**src/rtl/led_panel_pkg.sv**
```systemverilog
// led_panel_pkg
//   Shared definitions for the LED panel frame loader:
//   - panel geometry (columns, lines, pixel width) and derived address widths
//   - default destination MAC / ethertype accepted by the loader
//   - loader FSM state encoding
//   - framebuffer address packing {bank, line, col}
package led_panel_pkg;

  localparam int COLS   = 64;
  localparam int LINES  = 32;
  localparam int PIX_W  = 8;
  localparam int COL_W  = $clog2(COLS);
  localparam int LINE_W = $clog2(LINES);
  localparam int FB_AW  = 1 + LINE_W + COL_W;

  localparam logic [47:0] DEF_MAC_ADDR = 48'hDAD1D2D3D4D5;
  localparam logic [15:0] DEF_ETH_TYPE = 16'h88B5;

  typedef enum logic [1:0] {
    ST_IDLE     = 2'd0,
    ST_LINE_IDX = 2'd1,
    ST_PIXELS   = 2'd2,
    ST_DISCARD  = 2'd3
  } ldr_state_e;

  // Bank is the MSB so each bank occupies one contiguous half of the RAM.
  function automatic logic [FB_AW-1:0] pack_fb_addr(
    input logic              bank,
    input logic [LINE_W-1:0] line,
    input logic [COL_W-1:0]  col
  );
    return {bank, line, col};
  endfunction

endpackage

```
**src/rtl/fb_bank_swap.sv**
```systemverilog
// fb_bank_swap
//   Double-buffer bank control. A completed frame raises pending; the next
//   frame_start pulse flips the displayed bank and counts the commit.
// Ports:
//   clk, rst          - clock, synchronous active-high reset
//   set_pending       - last line of a frame was written cleanly
//   frame_start       - panel driver frame-boundary pulse
//   pending           - a finished back-bank frame is waiting to be shown
//   disp_bank         - bank currently read by the panel driver
//   frames_committed  - number of swaps performed (wraps)
module fb_bank_swap (
  input  logic        clk,
  input  logic        rst,
  input  logic        set_pending,
  input  logic        frame_start,
  output logic        pending,
  output logic        disp_bank,
  output logic [15:0] frames_committed
);

  logic        pending_q, pending_d;
  logic        disp_bank_q, disp_bank_d;
  logic [15:0] commits_q, commits_d;

  // set_pending only fires while a packet is in flight, which cannot happen
  // while pending is already set, so a set and a swap never overlap. A
  // frame_start in the same cycle as set_pending therefore does not swap.
  always_comb begin
    pending_d   = pending_q;
    disp_bank_d = disp_bank_q;
    commits_d   = commits_q;
    if (set_pending) begin
      pending_d = 1'b1;
    end else if (frame_start && pending_q) begin
      pending_d   = 1'b0;
      disp_bank_d = ~disp_bank_q;
      commits_d   = commits_q + 16'd1;
    end
  end

  always_ff @(posedge clk) begin
    if (rst) begin
      pending_q   <= 1'b0;
      disp_bank_q <= 1'b0;
      commits_q   <= 16'd0;
    end else begin
      pending_q   <= pending_d;
      disp_bank_q <= disp_bank_d;
      commits_q   <= commits_d;
    end
  end

  assign pending          = pending_q;
  assign disp_bank        = disp_bank_q;
  assign frames_committed = commits_q;

endmodule

```
**src/rtl/led_frame_loader.sv**
```systemverilog
// led_frame_loader
//   Filters parsed Ethernet packets by destination MAC and ethertype and writes
//   each accepted packet (byte 0 = line index, then COLS pixels) as one line
//   into the back bank of a double-buffered framebuffer. A cleanly written
//   last line marks the frame complete; the banks swap on the next frame_start.
// Ports:
//   clk, rst                       - clock, synchronous active-high reset
//   s_hdr_valid/ready, s_dest_mac,
//   s_eth_type                     - parsed header handshake
//   s_payload_t{data,valid,ready,
//   last,user}                     - payload stream, tuser = bad frame (with tlast)
//   frame_start                    - panel driver frame-boundary pulse
//   fb_wr_en/addr/data             - registered framebuffer write port
//   disp_bank                      - bank read by the panel driver
//   frames_committed, drop_count   - wrapping statistics counters
module led_frame_loader
  import led_panel_pkg::*;
#(
  parameter logic [47:0] MAC_ADDR = DEF_MAC_ADDR,
  parameter logic [15:0] ETH_TYPE = DEF_ETH_TYPE,
  parameter int          COLS     = led_panel_pkg::COLS,
  parameter int          LINES    = led_panel_pkg::LINES,
  parameter int          AW       = 1 + $clog2(LINES) + $clog2(COLS)
) (
  input  logic          clk,
  input  logic          rst,
  input  logic          s_hdr_valid,
  output logic          s_hdr_ready,
  input  logic [47:0]   s_dest_mac,
  input  logic [15:0]   s_eth_type,
  input  logic [7:0]    s_payload_tdata,
  input  logic          s_payload_tvalid,
  output logic          s_payload_tready,
  input  logic          s_payload_tlast,
  input  logic          s_payload_tuser,
  input  logic          frame_start,
  output logic          fb_wr_en,
  output logic [AW-1:0] fb_wr_addr,
  output logic [7:0]    fb_wr_data,
  output logic          disp_bank,
  output logic [15:0]   frames_committed,
  output logic [15:0]   drop_count
);

  localparam int CW = $clog2(COLS);
  localparam int LW = $clog2(LINES);
  localparam logic [CW-1:0] COL_LAST  = CW'(COLS - 1);
  localparam logic [LW-1:0] LINE_LAST = LW'(LINES - 1);

  ldr_state_e    state_q, state_d;
  logic          wbank_q, wbank_d;
  logic [LW-1:0] line_q, line_d;
  logic [CW-1:0] col_q, col_d;
  logic [15:0]   drop_count_q, drop_count_d;
  logic          fb_wr_en_q, fb_wr_en_d;
  logic [AW-1:0] fb_wr_addr_q, fb_wr_addr_d;
  logic [7:0]    fb_wr_data_q, fb_wr_data_d;

  logic pending;
  logic set_pending;
  logic drop;
  logic beat;
  logic hdr_match;

  assign hdr_match = (s_dest_mac == MAC_ADDR) && (s_eth_type == ETH_TYPE);

  always_comb begin
    state_d      = state_q;
    wbank_d      = wbank_q;
    line_d       = line_q;
    col_d        = col_q;
    drop_count_d = drop_count_q;
    fb_wr_en_d   = 1'b0;
    fb_wr_addr_d = fb_wr_addr_q;
    fb_wr_data_d = fb_wr_data_q;
    set_pending  = 1'b0;
    drop         = 1'b0;

    // Holding off headers while a frame waits for display keeps the shown
    // bank untouched and guarantees a swap never lands mid-packet.
    s_hdr_ready      = (state_q == ST_IDLE) && !pending;
    s_payload_tready = (state_q != ST_IDLE);
    beat             = s_payload_tvalid && s_payload_tready;

    unique case (state_q)
      ST_IDLE: begin
        if (s_hdr_valid && s_hdr_ready) begin
          if (hdr_match) begin
            wbank_d = ~disp_bank;
            state_d = ST_LINE_IDX;
          end else begin
            // Traffic for someone else is drained silently, not counted.
            state_d = ST_DISCARD;
          end
        end
      end

      ST_LINE_IDX: begin
        if (beat) begin
          if (s_payload_tlast) begin
            drop    = 1'b1;
            state_d = ST_IDLE;
          end else if ({24'd0, s_payload_tdata} >= LINES) begin
            drop    = 1'b1;
            state_d = ST_DISCARD;
          end else begin
            line_d  = s_payload_tdata[LW-1:0];
            col_d   = '0;
            state_d = ST_PIXELS;
          end
        end
      end

      ST_PIXELS: begin
        if (beat) begin
          fb_wr_en_d   = 1'b1;
          fb_wr_addr_d = pack_fb_addr(wbank_q, line_q, col_q);
          fb_wr_data_d = s_payload_tdata;
          col_d        = col_q + CW'(1);
          if (s_payload_tlast) begin
            state_d = ST_IDLE;
            if ((col_q == COL_LAST) && !s_payload_tuser) begin
              if (line_q == LINE_LAST) begin
                set_pending = 1'b1;
              end
            end else begin
              // Short or flagged-bad line: pixels already written stay.
              drop = 1'b1;
            end
          end else if (col_q == COL_LAST) begin
            // Over-long packet: line is full, throw away the excess.
            drop    = 1'b1;
            state_d = ST_DISCARD;
          end
        end
      end

      ST_DISCARD: begin
        if (beat && s_payload_tlast) begin
          state_d = ST_IDLE;
        end
      end

      default: state_d = ST_IDLE;
    endcase

    if (drop) begin
      drop_count_d = drop_count_q + 16'd1;
    end
  end

  always_ff @(posedge clk) begin
    if (rst) begin
      state_q      <= ST_IDLE;
      wbank_q      <= 1'b0;
      line_q       <= '0;
      col_q        <= '0;
      drop_count_q <= 16'd0;
      fb_wr_en_q   <= 1'b0;
      fb_wr_addr_q <= '0;
      fb_wr_data_q <= 8'd0;
    end else begin
      state_q      <= state_d;
      wbank_q      <= wbank_d;
      line_q       <= line_d;
      col_q        <= col_d;
      drop_count_q <= drop_count_d;
      fb_wr_en_q   <= fb_wr_en_d;
      fb_wr_addr_q <= fb_wr_addr_d;
      fb_wr_data_q <= fb_wr_data_d;
    end
  end

  fb_bank_swap u_bank_swap (
    .clk              (clk),
    .rst              (rst),
    .set_pending      (set_pending),
    .frame_start      (frame_start),
    .pending          (pending),
    .disp_bank        (disp_bank),
    .frames_committed (frames_committed)
  );

  assign fb_wr_en   = fb_wr_en_q;
  assign fb_wr_addr = fb_wr_addr_q;
  assign fb_wr_data = fb_wr_data_q;
  assign drop_count = drop_count_q;

endmodule

```
**config.mk**
```make
export PLATFORM = ihp-sg13g2
export DESIGN_NAME = led_frame_loader
export DESIGN_NICKNAME = d
export VERILOG_FILES = /design/src/rtl/led_panel_pkg.sv /design/src/rtl/fb_bank_swap.sv /design/src/rtl/led_frame_loader.sv
export SDC_FILE = /design/constraint.sdc
export NUM_CORES = 1
export LEC_CHECK = 0
export BUFFER_PORTS_ARGS = -buffer_cell sg13g2_buf_2
export CAP_MARGIN = 20
export CORE_MARGIN = 18
export CORE_UTILIZATION = 43
export CTS_BUF_LIST = sg13g2_buf_4
export DETAILED_ROUTE_END_ITERATION = 10
export PLACE_DENSITY = 0.83
export SYNTH_ARGS = -nofsm -noshare
export SYNTH_HDL_FRONTEND = slang
export SYNTH_SLANG_ARGS = --single-unit
```
**constraint.sdc**
```tcl
create_clock -name clk -period 1.3 [get_ports clk]
set_input_delay 0 -clock clk [delete_from_list [all_inputs] [get_ports clk]]
set_output_delay 0 -clock clk [all_outputs]
set_load 0.01 [all_outputs]
```
==> results.sh, run 1 <==
export IMPL_outcome="complete, but fails checks"
export IMPL_violations="max-fanout violations"
export IMPL_crit_slowest_cell="dfrbpq_2"
export IMPL_core_area_sq_um=15800
export IMPL_final_net_count=778
export IMPL_required_ns=1.47
export IMPL_hold_class="input pin to register"
export IMPL_critPathMaxFanout=6
export IMPL_critPathTopFamily="simple AND/OR/NAND/NOR gates"
export IMPL_dr_pass1_iters=5
export IMPL_clockBufferDepth=2
export IMPL_antenna_cells=0
export IMPL_path_cells="nand2b_1, a221oi_1, buf_2, nand4_1, buf_2, nor3_2, mux2_1"
export IMPL_cts_tree="done"
export IMPL_grt_overflow_total=0
export IMPL_num_rows=33
export IMPL_clock_latency_ns=0.28
export IMPL_powerDensity_nw_per_um2=464
export IMPL_timing_final_crit_share_pct=98.5
export IMPL_cts_buffers=17
export IMPL_route_metal4_wl_microns=710
export IMPL_detail_route_antenna_nets=0
export IMPL_synth_cell_types=34
export IMPL_worst_pin_slew_ns=0.210
export IMPL_r2r_end="drop_count[8]"
export IMPL_cts_root_buf="buf_4"
export IMPL_dieArea_sq_um=26600
export IMPL_cp_arrival_ns=1.45
export IMPL_grt_max_degree=17
export IMPL_synth_seq_area_share_pct=48.6
export IMPL_start_util_pct=44.0
export IMPL_io_pins=135
export IMPL_grt_pass1_vias=3831
export IMPL_chipHeight_microns=163
export IMPL_hold_end="state_q[0]"
export IMPL_synth_area_per_cell_sq_um=16.0
export IMPL_hold_viol=0
export IMPL_gr_usage_all_layers_pct=8.33
export IMPL_htree_levels=4
export IMPL_r2r_cells=7
export IMPL_wl_metal2_microns=9010
export IMPL_dr_wl_metal3_microns=6970
export IMPL_min_period_ns=1.28
export IMPL_skew_ns=0.00913
export IMPL_maxCapViolations=0
export IMPL_drv_slew=0
export IMPL_whs_path_depth=4
export IMPL_slew_headroom_pct=91.6
export IMPL_synth_seq_cells=69
export IMPL_die_w_microns=163
export IMPL_wl_microns=16700
export IMPL_grt_pass1_wl_microns=25100
export IMPL_dp_hpwl_microns=13200
export IMPL_crit_top_cell="buf_2"
export IMPL_cts_sinks=69
export IMPL_io_buffer_count=134
export IMPL_rrSetupSlack_ns=0.02
export IMPL_area_growth_pct=36.2
export IMPL_clkSlewWorstSetupHoldPaths_ns=0.04
export IMPL_final_common_cell="buf_2"
export IMPL_nWellTaps=0
export IMPL_rsz0062_at_grt="yes"
export IMPL_drive_above_1_share_pct=26.6
export IMPL_fin_util_pct=60.0
export IMPL_path_buf_inv=2
export IMPL_synth_area_sq_um=6960
export IMPL_worst_setup_path_start_kind="register"
export IMPL_power_uw=4400
export IMPL_antenna_found_initial=0
export IMPL_synth_top_flop_cell="dfrbpq_1"
export IMPL_final_cell_mix="buf_2 (141), tiehi (69), dfrbpq_1 (66)"
export IMPL_drc=0
export IMPL_endpoint_kind="register"
export IMPL_r2r_start="state_q[0]"
export IMPL_vias=3888
export IMPL_criticalPathCategory="register to register"
export IMPL_synth_warnings=1
export IMPL_drv_fanout=1
export IMPL_slowest_delay_ns=0.20
export IMPL_setup_viol=0
export IMPL_worstHoldStart="s_payload_tlast"
export IMPL_peakVddDrop_mv=6.91
export IMPL_drt_wirelength_per_cell_microns=23.6
export IMPL_fmax_ghz=0.781
export IMPL_first_iter_violations=249
export IMPL_place_gp_congestion=0.632
export IMPL_netlist_instances=436
export IMPL_drt_vias_per_instance=5.49
export IMPL_worst_path_stages=7
export IMPL_leakage_uw=0.451
[metrics by stage]
stage          setup TNS (ns)  instances  hold slack (ns)  instance area, sq um  worst slack [ns]
6_report                    0        708           0.0496                  9480            0.0200
5_1_grt                -0.424        708           0.0178                  9480           -0.0676
4_1_cts                     0        702           0.0502                  9320           0.00312
3_5_place_dp           -0.387        659            0.184                  8780           -0.0754
3_3_place_gp          -0.0145        659            0.178                  8780          -0.00661
2_1_floorplan               0        504            0.106                  7450            0.0386
[cells by family (layout without fill, tap and decap cells)]
group | after synthesis | after routing | share of synthesized area, %
flip-flops | 69 | 69 | 48.6
AND/OR/NAND/NOR | 226 | 226 | 29.0
buffers and inverters | 44 | 248 | 5.47
XOR/XNOR | 4 | 4 | 0.834
other | 1 | 69 | 0.104
multiplexers | 28 | 28 | 7.30
AO/OA/AOI/OAI | 64 | 64 | 8.71
[cell usage after synthesis (2+ instances only)]
library cell / count / area, sq um
nand2b_1: 5 / 45.4
mux2_1: 28 / 508
a21o_1: 2 / 25.4
and2_1: 3 / 27.2
or2_1: 5 / 45.4
buf_1: 19 / 138
buf_4: 3 / 43.5
inv_1: 14 / 76.2
nand4_1: 22 / 240
a221oi_1: 2 / 29.0
or4_1: 2 / 29.0
dfrbpq_1: 69 / 3380
or3_1: 7 / 88.9
and4_1: 3 / 43.5
xnor2_1: 4 / 58.1
nand3_1: 14 / 127
or3_2: 2 / 29.0
nor3_1: 16 / 145
nor4_1: 7 / 76.2
nand2_1: 55 / 399
nor2_1: 46 / 334
o21ai_1: 17 / 154
nor2b_1: 31 / 281
buf_2: 6 / 54.4
nand3b_1: 5 / 63.5
a21oi_1: 41 / 372
[flip-flops by register name, indices dropped and copies added, names as in the netlist]
name	cells
drop_count	16
u_bank_swap.frames_committed	16
fb_wr_addr	12
fb_wr_data	8
col_q	6
line_q	5
state_q	2
fb_wr_en	1
u_bank_swap.disp_bank	1
u_bank_swap.pending	1
wbank_q	1
[what timing repair did]
action                                 4_1_cts  5_1_grt
hold buffers                                11        0
resized for setup                            5       21
setup endpoints to repair                   14       45
setup buffers                                4        6
endpoints found under the hold margin       18        0
pin swaps                                    2       10
[power breakdown]
| group | internal, uW | switching, uW | total [uW] |
|---|---|---|---|
| Combinational | 200 | 241 | 440 |
| Clock | 501 | 527 | 1030 |
| Sequential | 2910 | 16.4 | 2930 |
| Total | 3610 | 784 | 4400 |
[area by class of cell]
cell class                 count  area, sq um
clock inverter                11         59.9
inverter                      14         76.2
clock buffer                  17          247
sequential                    69         3390
timing repair buffer         206         1920
fill                         809         6330
tie                           69          501
multi-input combinational    322         3290
[worst max-delay path by stage]
| stage | start | endpoint | slack (ns) |
|---|---|---|---|
| global route | state_q[0] | drop_count[7] | -0.07 |
| CTS | state_q[1] | drop_count[7] | 0.003 |
| floorplan | col_q[1] | drop_count[1] | 0.04 |
| global placement | state_q[0] | drop_count[9] | -0.007 |
| detailed placement | state_q[0] | drop_count[8] | -0.08 |
| finish | state_q[0] | drop_count[8] | 0.02 |
[per-layer routing]
layer   share of wire [%]  global-route usage (%)
Metal4                4.2                   0.188
Metal5               0.26                       0
Metal3                 42                    12.3
Metal2                 54                    21.9
[worst min-delay path: cells and delay by family]
| kind | cells | cell delay, ns |
|---|---|---|
| AOI/OAI and AO/OA | 2 | 0.15 |
| buffers and inverters | 1 | 0.09 |
| and+or+nand+nor | 1 | 0.05 |
Power figures use the tool's default switching activity.
==> run 2: changes to the inputs <==
--- a/config.mk
+++ b/config.mk
@@ -5,13 +5,13 @@
 export SDC_FILE = /design/constraint.sdc
 export NUM_CORES = 1
 export LEC_CHECK = 0
+export ABC_AREA = 1
 export BUFFER_PORTS_ARGS = -buffer_cell sg13g2_buf_2
-export CAP_MARGIN = 20
 export CORE_MARGIN = 18
 export CORE_UTILIZATION = 43
 export CTS_BUF_LIST = sg13g2_buf_4
 export DETAILED_ROUTE_END_ITERATION = 10
-export PLACE_DENSITY = 0.83
+export PLACE_DENSITY = 0.85
 export SYNTH_ARGS = -nofsm -noshare
 export SYNTH_HDL_FRONTEND = slang
 export SYNTH_SLANG_ARGS = --single-unit
==> run 2 against run 1 <==
The run ends with max-fanout violations, negative setup slack unresolved; sequential power increased by 7.8%; fmax shrank 12%; first-iteration DRC count down 0.40%; flip-flop and latch count did not move; hold slack gained 0.0090 ns; routed wire length down 0.50%; design area down 2.0%; non-clock buffer count increased by 37; critical path depth increased by 2; count of clock-buffer cells in the layout unchanged; register-to-register slack worse by 0.17 ns; critical path type unchanged; critical endpoint is now drop_count[15]; largest cell class unchanged; largest power group unchanged.
==> results.sh, run 2 <==
export IMPL_outcome="complete, but fails checks"
export IMPL_violations="max-fanout violations, negative setup slack"
export IMPL_endpoint_kind="register"
export IMPL_chipHeight_microns=155
export IMPL_timing_critical_path_from="drop_count[4]"
export IMPL_place_gp_congestion=0.510
export IMPL_dr_pass1_iters=4
export IMPL_crit_slowest_cell="nand3_1"
export IMPL_grt_pass1_vias=3572
export IMPL_synth_area_sq_um=6130
export IMPL_route_metal4_wl_microns=822
export IMPL_fmax_ghz=0.691
export IMPL_path_buf_inv=0
export IMPL_setup_viol=21
export IMPL_required_ns=1.45
export IMPL_antenna_cells=0
export IMPL_worst_setup_path_start_kind="register"
export IMPL_first_iter_violations=248
export IMPL_num_rows=31
export IMPL_hold_viol=0
export IMPL_drt_vias_per_instance=5.22
export IMPL_antenna_found_initial=0
export IMPL_worst_hold_slack_ns=0.0586
export IMPL_wl_metal2_microns=9800
export IMPL_slowest_delay_ns=0.20
export IMPL_synth_warnings=1
export IMPL_gr_usage_all_layers_pct=8.67
export IMPL_cp_arrival_ns=1.60
export IMPL_synth_top_flop_cell="dfrbpq_1"
export IMPL_detail_route_antenna_nets=0
export IMPL_synth_seq_cells=69
export IMPL_slew_headroom_pct=90.5
export IMPL_grt_overflow_total=0
export IMPL_synth_seq_area_share_pct=55.2
export IMPL_critPathTopFamily="simple AND/OR/NAND/NOR gates"
export IMPL_synthTopCellsByArea="dfrbpq_1 (55%), nor3_1 (7.3%), nor2_1 (5.9%)"
export IMPL_worst_pin_slew_ns=0.239
export IMPL_dr_wl_metal3_microns=6000
export IMPL_synth_area_per_cell_sq_um=15.3
export IMPL_peakVddDrop_mv=11.9
export IMPL_yosysTopAreaCellShare_pct=55.2
export IMPL_clkSlewWorstSetupHoldPaths_ns=0.04
export IMPL_vias=3802
export IMPL_drive_above_1_share_pct=32.8
export IMPL_drv_slew=0
export IMPL_io_pins=135
export IMPL_drc=0
export IMPL_dp_hpwl_microns=11800
export IMPL_cts_root_buf="buf_4"
export IMPL_cts_tree="done"
export IMPL_hold_class="input pin to register"
export IMPL_final_cell_mix="buf_2 (144), buf_1 (86), tiehi (69)"
export IMPL_final_common_cell="buf_2"
export IMPL_crit_top_cell="nand3_1"
export IMPL_die_w_microns=155
export IMPL_maxCapViolations=0
export IMPL_nWellTaps=0
export IMPL_final_net_count=798
export IMPL_htree_levels=4
export IMPL_drv_fanout=1
export IMPL_dpl_cell_count=648
export IMPL_timing_final_crit_share_pct=111
export IMPL_worstHoldStart="s_payload_tuser"
export IMPL_cts_buffers=17
export IMPL_area_growth_pct=51.6
export IMPL_rsz0062_at_grt="yes"
export IMPL_wl_microns=16600
export IMPL_clock_latency_ns=0.28
export IMPL_drt_wirelength_per_cell_microns=22.9
export IMPL_start_util_pct=43.9
export IMPL_finalNonFillerCells=728
export IMPL_min_period_ns=1.45
export IMPL_skew_ns=0.00706
export IMPL_core_area_sq_um=13900
export IMPL_path_cells="nand3_1, nor3_1, nand3_1, nor3_2, nand3_1, nor3_2, nand2_2, nand2b_2, nor2b_1"
export IMPL_grt_max_degree=17
export IMPL_leakage_uw=0.344
export IMPL_setup_slack_ns=-0.147
export IMPL_criticalPathCategory="register to register"
export IMPL_critPathMaxFanout=5
export IMPL_cts_sinks=69
export IMPL_dieArea_sq_um=24100
export IMPL_nFillCells=695
export IMPL_clockBufferDepth=2
export IMPL_netlist_instances=400
export IMPL_io_buffer_count=134
export IMPL_r2r_start="drop_count[4]"
export IMPL_grt_pass1_wl_microns=23500
export IMPL_powerDensity_nw_per_um2=548
export IMPL_synth_cell_types=27
export IMPL_yosys_area_top_type="dfrbpq_1"
export IMPL_post_synth_top_count_cell="dfrbpq_1"
export IMPL_synthTopCellsByCount="dfrbpq_1 (69), inv_1 (58), nor2_1 (50)"
-- run 2: changes by cell type in the layout (fill, tap and decap cells not counted), moves of 12 or more --
cell,previous run,this run
nor3_2,9,26
nor2b_1,31,4
o21ai_1,17,33
nor2_2,2,18
nor3_1,7,25
mux2_1,28,0
inv_1,25,63
nand4_1,22,10
nand2_1,55,15
buf_1,48,86
-- run 2: repair_timing --
item                       CTS  global route
hold buffers                11             0
setup buffers               27            26
pin swaps                    9            18
hold endpoints to repair    20             0
setup endpoints to repair   20            35
resized for setup           11            60
-- run 2: worst reg2reg max path, delay by kind of cell (launching register included) --
kind | cells | stage delay, ns
and+or+nand+nor | 9 | 1.13
DFF | 1 | 0.19
-- run 2: stage by stage --
step / utilization [%] / cell area, sq um / setup slack, ns / setup TNS, ns / total power (uW)
2_1_floorplan: - / 6630 / -0.0105 / -0.0105 / 3570
3_3_place_gp: 58.6 / 8180 / -0.0240 / -0.0392 / 3930
3_5_place_dp: 58.6 / 8180 / -0.0986 / -0.763 / 3950
4_1_cts: 64.0 / 8930 / -0.0449 / -0.146 / 5000
5_1_grt: 66.6 / 9290 / -0.253 / -3.76 / 5320
6_report: 66.6 / 9290 / -0.147 / -1.49 / 5090
-- run 2: logic make-up after synthesis --
group | Yosys count | synth area share, %
compound gates | 72 | 10.8
buf+inv | 72 | 6.84
flops | 69 | 55.2
other cells | 1 | 0.118
simple gates | 186 | 27.1
-- run 2: path summary, 6_finish.rpt --
kind / depth (start not counted) / slack (ns) / end
max reg2reg: 9 / -0.15 / drop_count[15]
min reg2reg: 2 / 0.29 / fb_wr_data[2]
max: 9 / -0.15 / drop_count[15]
min: 6 / 0.06 / u_bank_swap.pending
-- run 2: area by class of cell --
type / count / area [sq um] / area share [%]
flip-flops and latches: 69 / 3390 / 36.5
multi-input cells: 258 / 2600 / 28.0
repair buffers: 243 / 2140 / 23.0
tie cells: 69 / 501 / 5.39
inverters: 61 / 356 / 3.83
clock buffers: 17 / 247 / 2.66
clock inverters: 11 / 59.9 / 0.645
-- run 2: per-layer routing --
layer | part of all wire, % | vias to the layer above | GRT usage (%)
Metal1 | - | 1971 | -
Metal2 | 59 | 1691 | 24.0
Metal3 | 36 | 136 | 12.0
Metal4 | 4.9 | 4 | 0.0761
Metal5 | 0.12 | - | 0
-- run 2: power by group --
group	total, uW	switching (uW)	internal [uW]
combinational	899	509	390
clock	1030	527	501
sequential	3160	61.6	3100
==> run 3: changes to the inputs <==
--- a/config.mk
+++ b/config.mk
@@ -11,7 +11,7 @@
 export CORE_UTILIZATION = 43
 export CTS_BUF_LIST = sg13g2_buf_4
 export DETAILED_ROUTE_END_ITERATION = 10
-export PLACE_DENSITY = 0.85
+export PLACE_DENSITY_LB_ADDON = 0.25
 export SYNTH_ARGS = -nofsm -noshare
 export SYNTH_HDL_FRONTEND = slang
 export SYNTH_SLANG_ARGS = --single-unit
==> run 3 against run 2 <==
The run still ends with max-fanout violations, negative setup slack unresolved; flip-flop and latch count stayed put; design area is 0.51% higher; count of clock-buffer cells in the layout stayed put; setup slack better by 0.032 ns; fmax is 2.3% higher; global-route usage is 0.20 points lower; cell count is 0.69% lower; clock skew is 0.00065 ns lower; largest cell class unchanged.
==> results.sh, run 3 (same netlist as run 2, synthesis figures left out) <==
export IMPL_clkPwrFrac_pct=20.2
export IMPL_seqPwrFrac_pct=62.5
export IMPL_place_gp_congestion=0.479
export IMPL_final_common_cell="buf_2"
export IMPL_hold_class="input pin to register"
export IMPL_hold_viol=0
export IMPL_detail_route_antenna_nets=0
export IMPL_drv_fanout=1
export IMPL_skew_ns=0.00641
export IMPL_dieArea_sq_um=24100
export IMPL_antenna_cells=0
export IMPL_p_switching_uw=1070
export IMPL_endpoint_kind="register"
export IMPL_slowest_delay_ns=0.20
export IMPL_core_area_sq_um=13900
export IMPL_die_w_microns=155
export IMPL_drv_slew=0
export IMPL_wl_microns=15600
export IMPL_setup_viol=21
export IMPL_cts_root_buf="buf_4"
export IMPL_rsz0062_at_grt="yes"
export IMPL_gr_usage_all_layers_pct=8.47
export IMPL_io_buffer_count=134
export IMPL_grt_max_degree=17
export IMPL_clockBufferDepth=2
export IMPL_powerDensity_nw_per_um2=541
export IMPL_final_cell_mix="buf_2 (144), buf_1 (79), tiehi (69)"
export IMPL_ff_latch_area_sq_um=3390
export IMPL_drt_wirelength_per_cell_microns=21.6
export IMPL_nWellTaps=0
export IMPL_multiInputGateArea_sq_um=2640
export IMPL_grt_overflow_total=0
export IMPL_violations="max-fanout violations, negative setup slack"
export IMPL_chipHeight_microns=155
export IMPL_criticalPathCategory="register to register"
export IMPL_fin_area_sq_um=9340
export IMPL_cts_sinks=69
export IMPL_area_growth_pct=52.4
export IMPL_p_comb_share_pct=17.3
export IMPL_finalNonFillerCells=723
export IMPL_final_net_count=793
export IMPL_dr_pass1_iters=5
export IMPL_peakVddDrop_mv=8.00
export IMPL_internal_power_uw=3980
export IMPL_start_util_pct=43.9
export IMPL_route_metal4_wl_microns=440
export IMPL_placed_area_sq_um=8220
export IMPL_min_period_ns=1.42
export IMPL_crit_slowest_cell="dfrbpq_1"
export IMPL_grt_pass1_wl_microns=23400
export IMPL_maxCapViolations=0
export IMPL_io_pins=135
export IMPL_antenna_found_initial=0
export IMPL_leakage_uw=0.338
export IMPL_path_cells="nand3_1, nor3_2, nand3_1, nor3_2, nand3_1, buf_2, nor4_2, buf_1, nor3_2"
export IMPL_timing_final_crit_share_pct=109
export IMPL_slew_headroom_pct=88.3
export IMPL_outcome="complete, but fails checks"
export IMPL_critPathMaxFanout=3
export IMPL_cts_buffers=17
export IMPL_worst_hold_slack_ns=0.0329
export IMPL_clock_latency_ns=0.29
export IMPL_dr_wl_metal3_microns=5680
export IMPL_htree_levels=4
export IMPL_drive_above_1_share_pct=34.2
export IMPL_nFillCells=716
export IMPL_num_rows=31
export IMPL_worst_pin_slew_ns=0.294
export IMPL_cp_arrival_ns=1.58
export IMPL_fmax_ghz=0.707
export IMPL_dpl_cell_count=654
export IMPL_vias=3653
export IMPL_wl_metal2_microns=9470
export IMPL_required_ns=1.46
export IMPL_clkSlewWorstSetupHoldPaths_ns=0.04
export IMPL_worst_setup_path_start_kind="register"
export IMPL_first_iter_violations=199
export IMPL_drc=0
export IMPL_setup_slack_ns=-0.115
export IMPL_dp_hpwl_microns=11700
export IMPL_power_uw=5050
export IMPL_p_sw_share_pct=21.1
export IMPL_cts_tree="done"
export IMPL_drt_vias_per_instance=5.05
export IMPL_grt_pass1_vias=3701
export IMPL_fin_util_pct=66.9
export IMPL_rrSetupSlack_ns=-0.12
run 3: cell types whose count changed in the layout (fill, tap and decap cells not counted), moves of 5 or more:
cell | before | now
nor3_2 | 26 | 31
nor2_2 | 18 | 23
buf_1 | 86 | 79
nor3_1 | 25 | 20
nor2_1 | 36 | 31
run 3: stage by stage:
stage               setup slack, ns  setup TNS, ns
global placement            -0.0481        -0.0993
detailed placement           -0.122          -1.20
floorplan                   -0.0105        -0.0105
finish                       -0.115         -0.863
global route                 -0.211          -3.86
CTS                         -0.0557         -0.243
run 3: layout make-up:
class | instances | area share (%)
clock buffer | 17 | 2.64
clock inverter | 11 | 0.641
tie | 69 | 5.36
sequential | 69 | 36.3
multi-input combinational | 258 | 28.3
timing repair buffer | 238 | 23.0
inverter | 61 | 3.81
run 3: final timing paths:
check | to | start | depth (start not counted)
hold / removal | u_bank_swap.frames_committed[14] | rst | 4
setup reg to reg | u_bank_swap.frames_committed[13] | u_bank_swap.frames_committed[4] | 9
hold reg to reg | fb_wr_data[1] | fb_wr_data[1] | 2
setup / recovery | u_bank_swap.frames_committed[13] | u_bank_swap.frames_committed[4] | 9
run 3: power groups by stage:
| stage | registers (uW) | logic, uW | clock network (uW) |
|---|---|---|---|
| 2_1_floorplan | 3210 | 362 | 0 |
| 3_3_place_gp | 3180 | 758 | 0 |
| 3_5_place_dp | 3190 | 773 | 0 |
| 4_1_cts | 3150 | 805 | 1050 |
| 5_1_grt | 3170 | 976 | 1150 |
| 6_report | 3160 | 873 | 1020 |
run 3: routing by layer:
layer   share of wire, %  GRT usage [%]
Metal2                61           23.5
Metal3                36           11.8
Metal4               2.8              0
Metal5             0.032              0
run 3: critical path: cells and delay by family (launching register included):
family	cells	cell delay [ns]
AND/OR/NAND/NOR	7	0.86
buffers and inverters	2	0.24
flip-flops	1	0.20
run 3: what timing repair did:
| action | 4_1_cts | 5_1_grt |
|---|---|---|
| resized for setup | 22 | 64 |
| pin swaps | 9 | 22 |
| hold buffers | 10 | 0 |
| gates cloned | 0 | 0 |
| setup buffers | 18 | 19 |
| endpoints found under the setup margin | 29 | 47 |
| hold endpoints to repair | 15 | 0 |
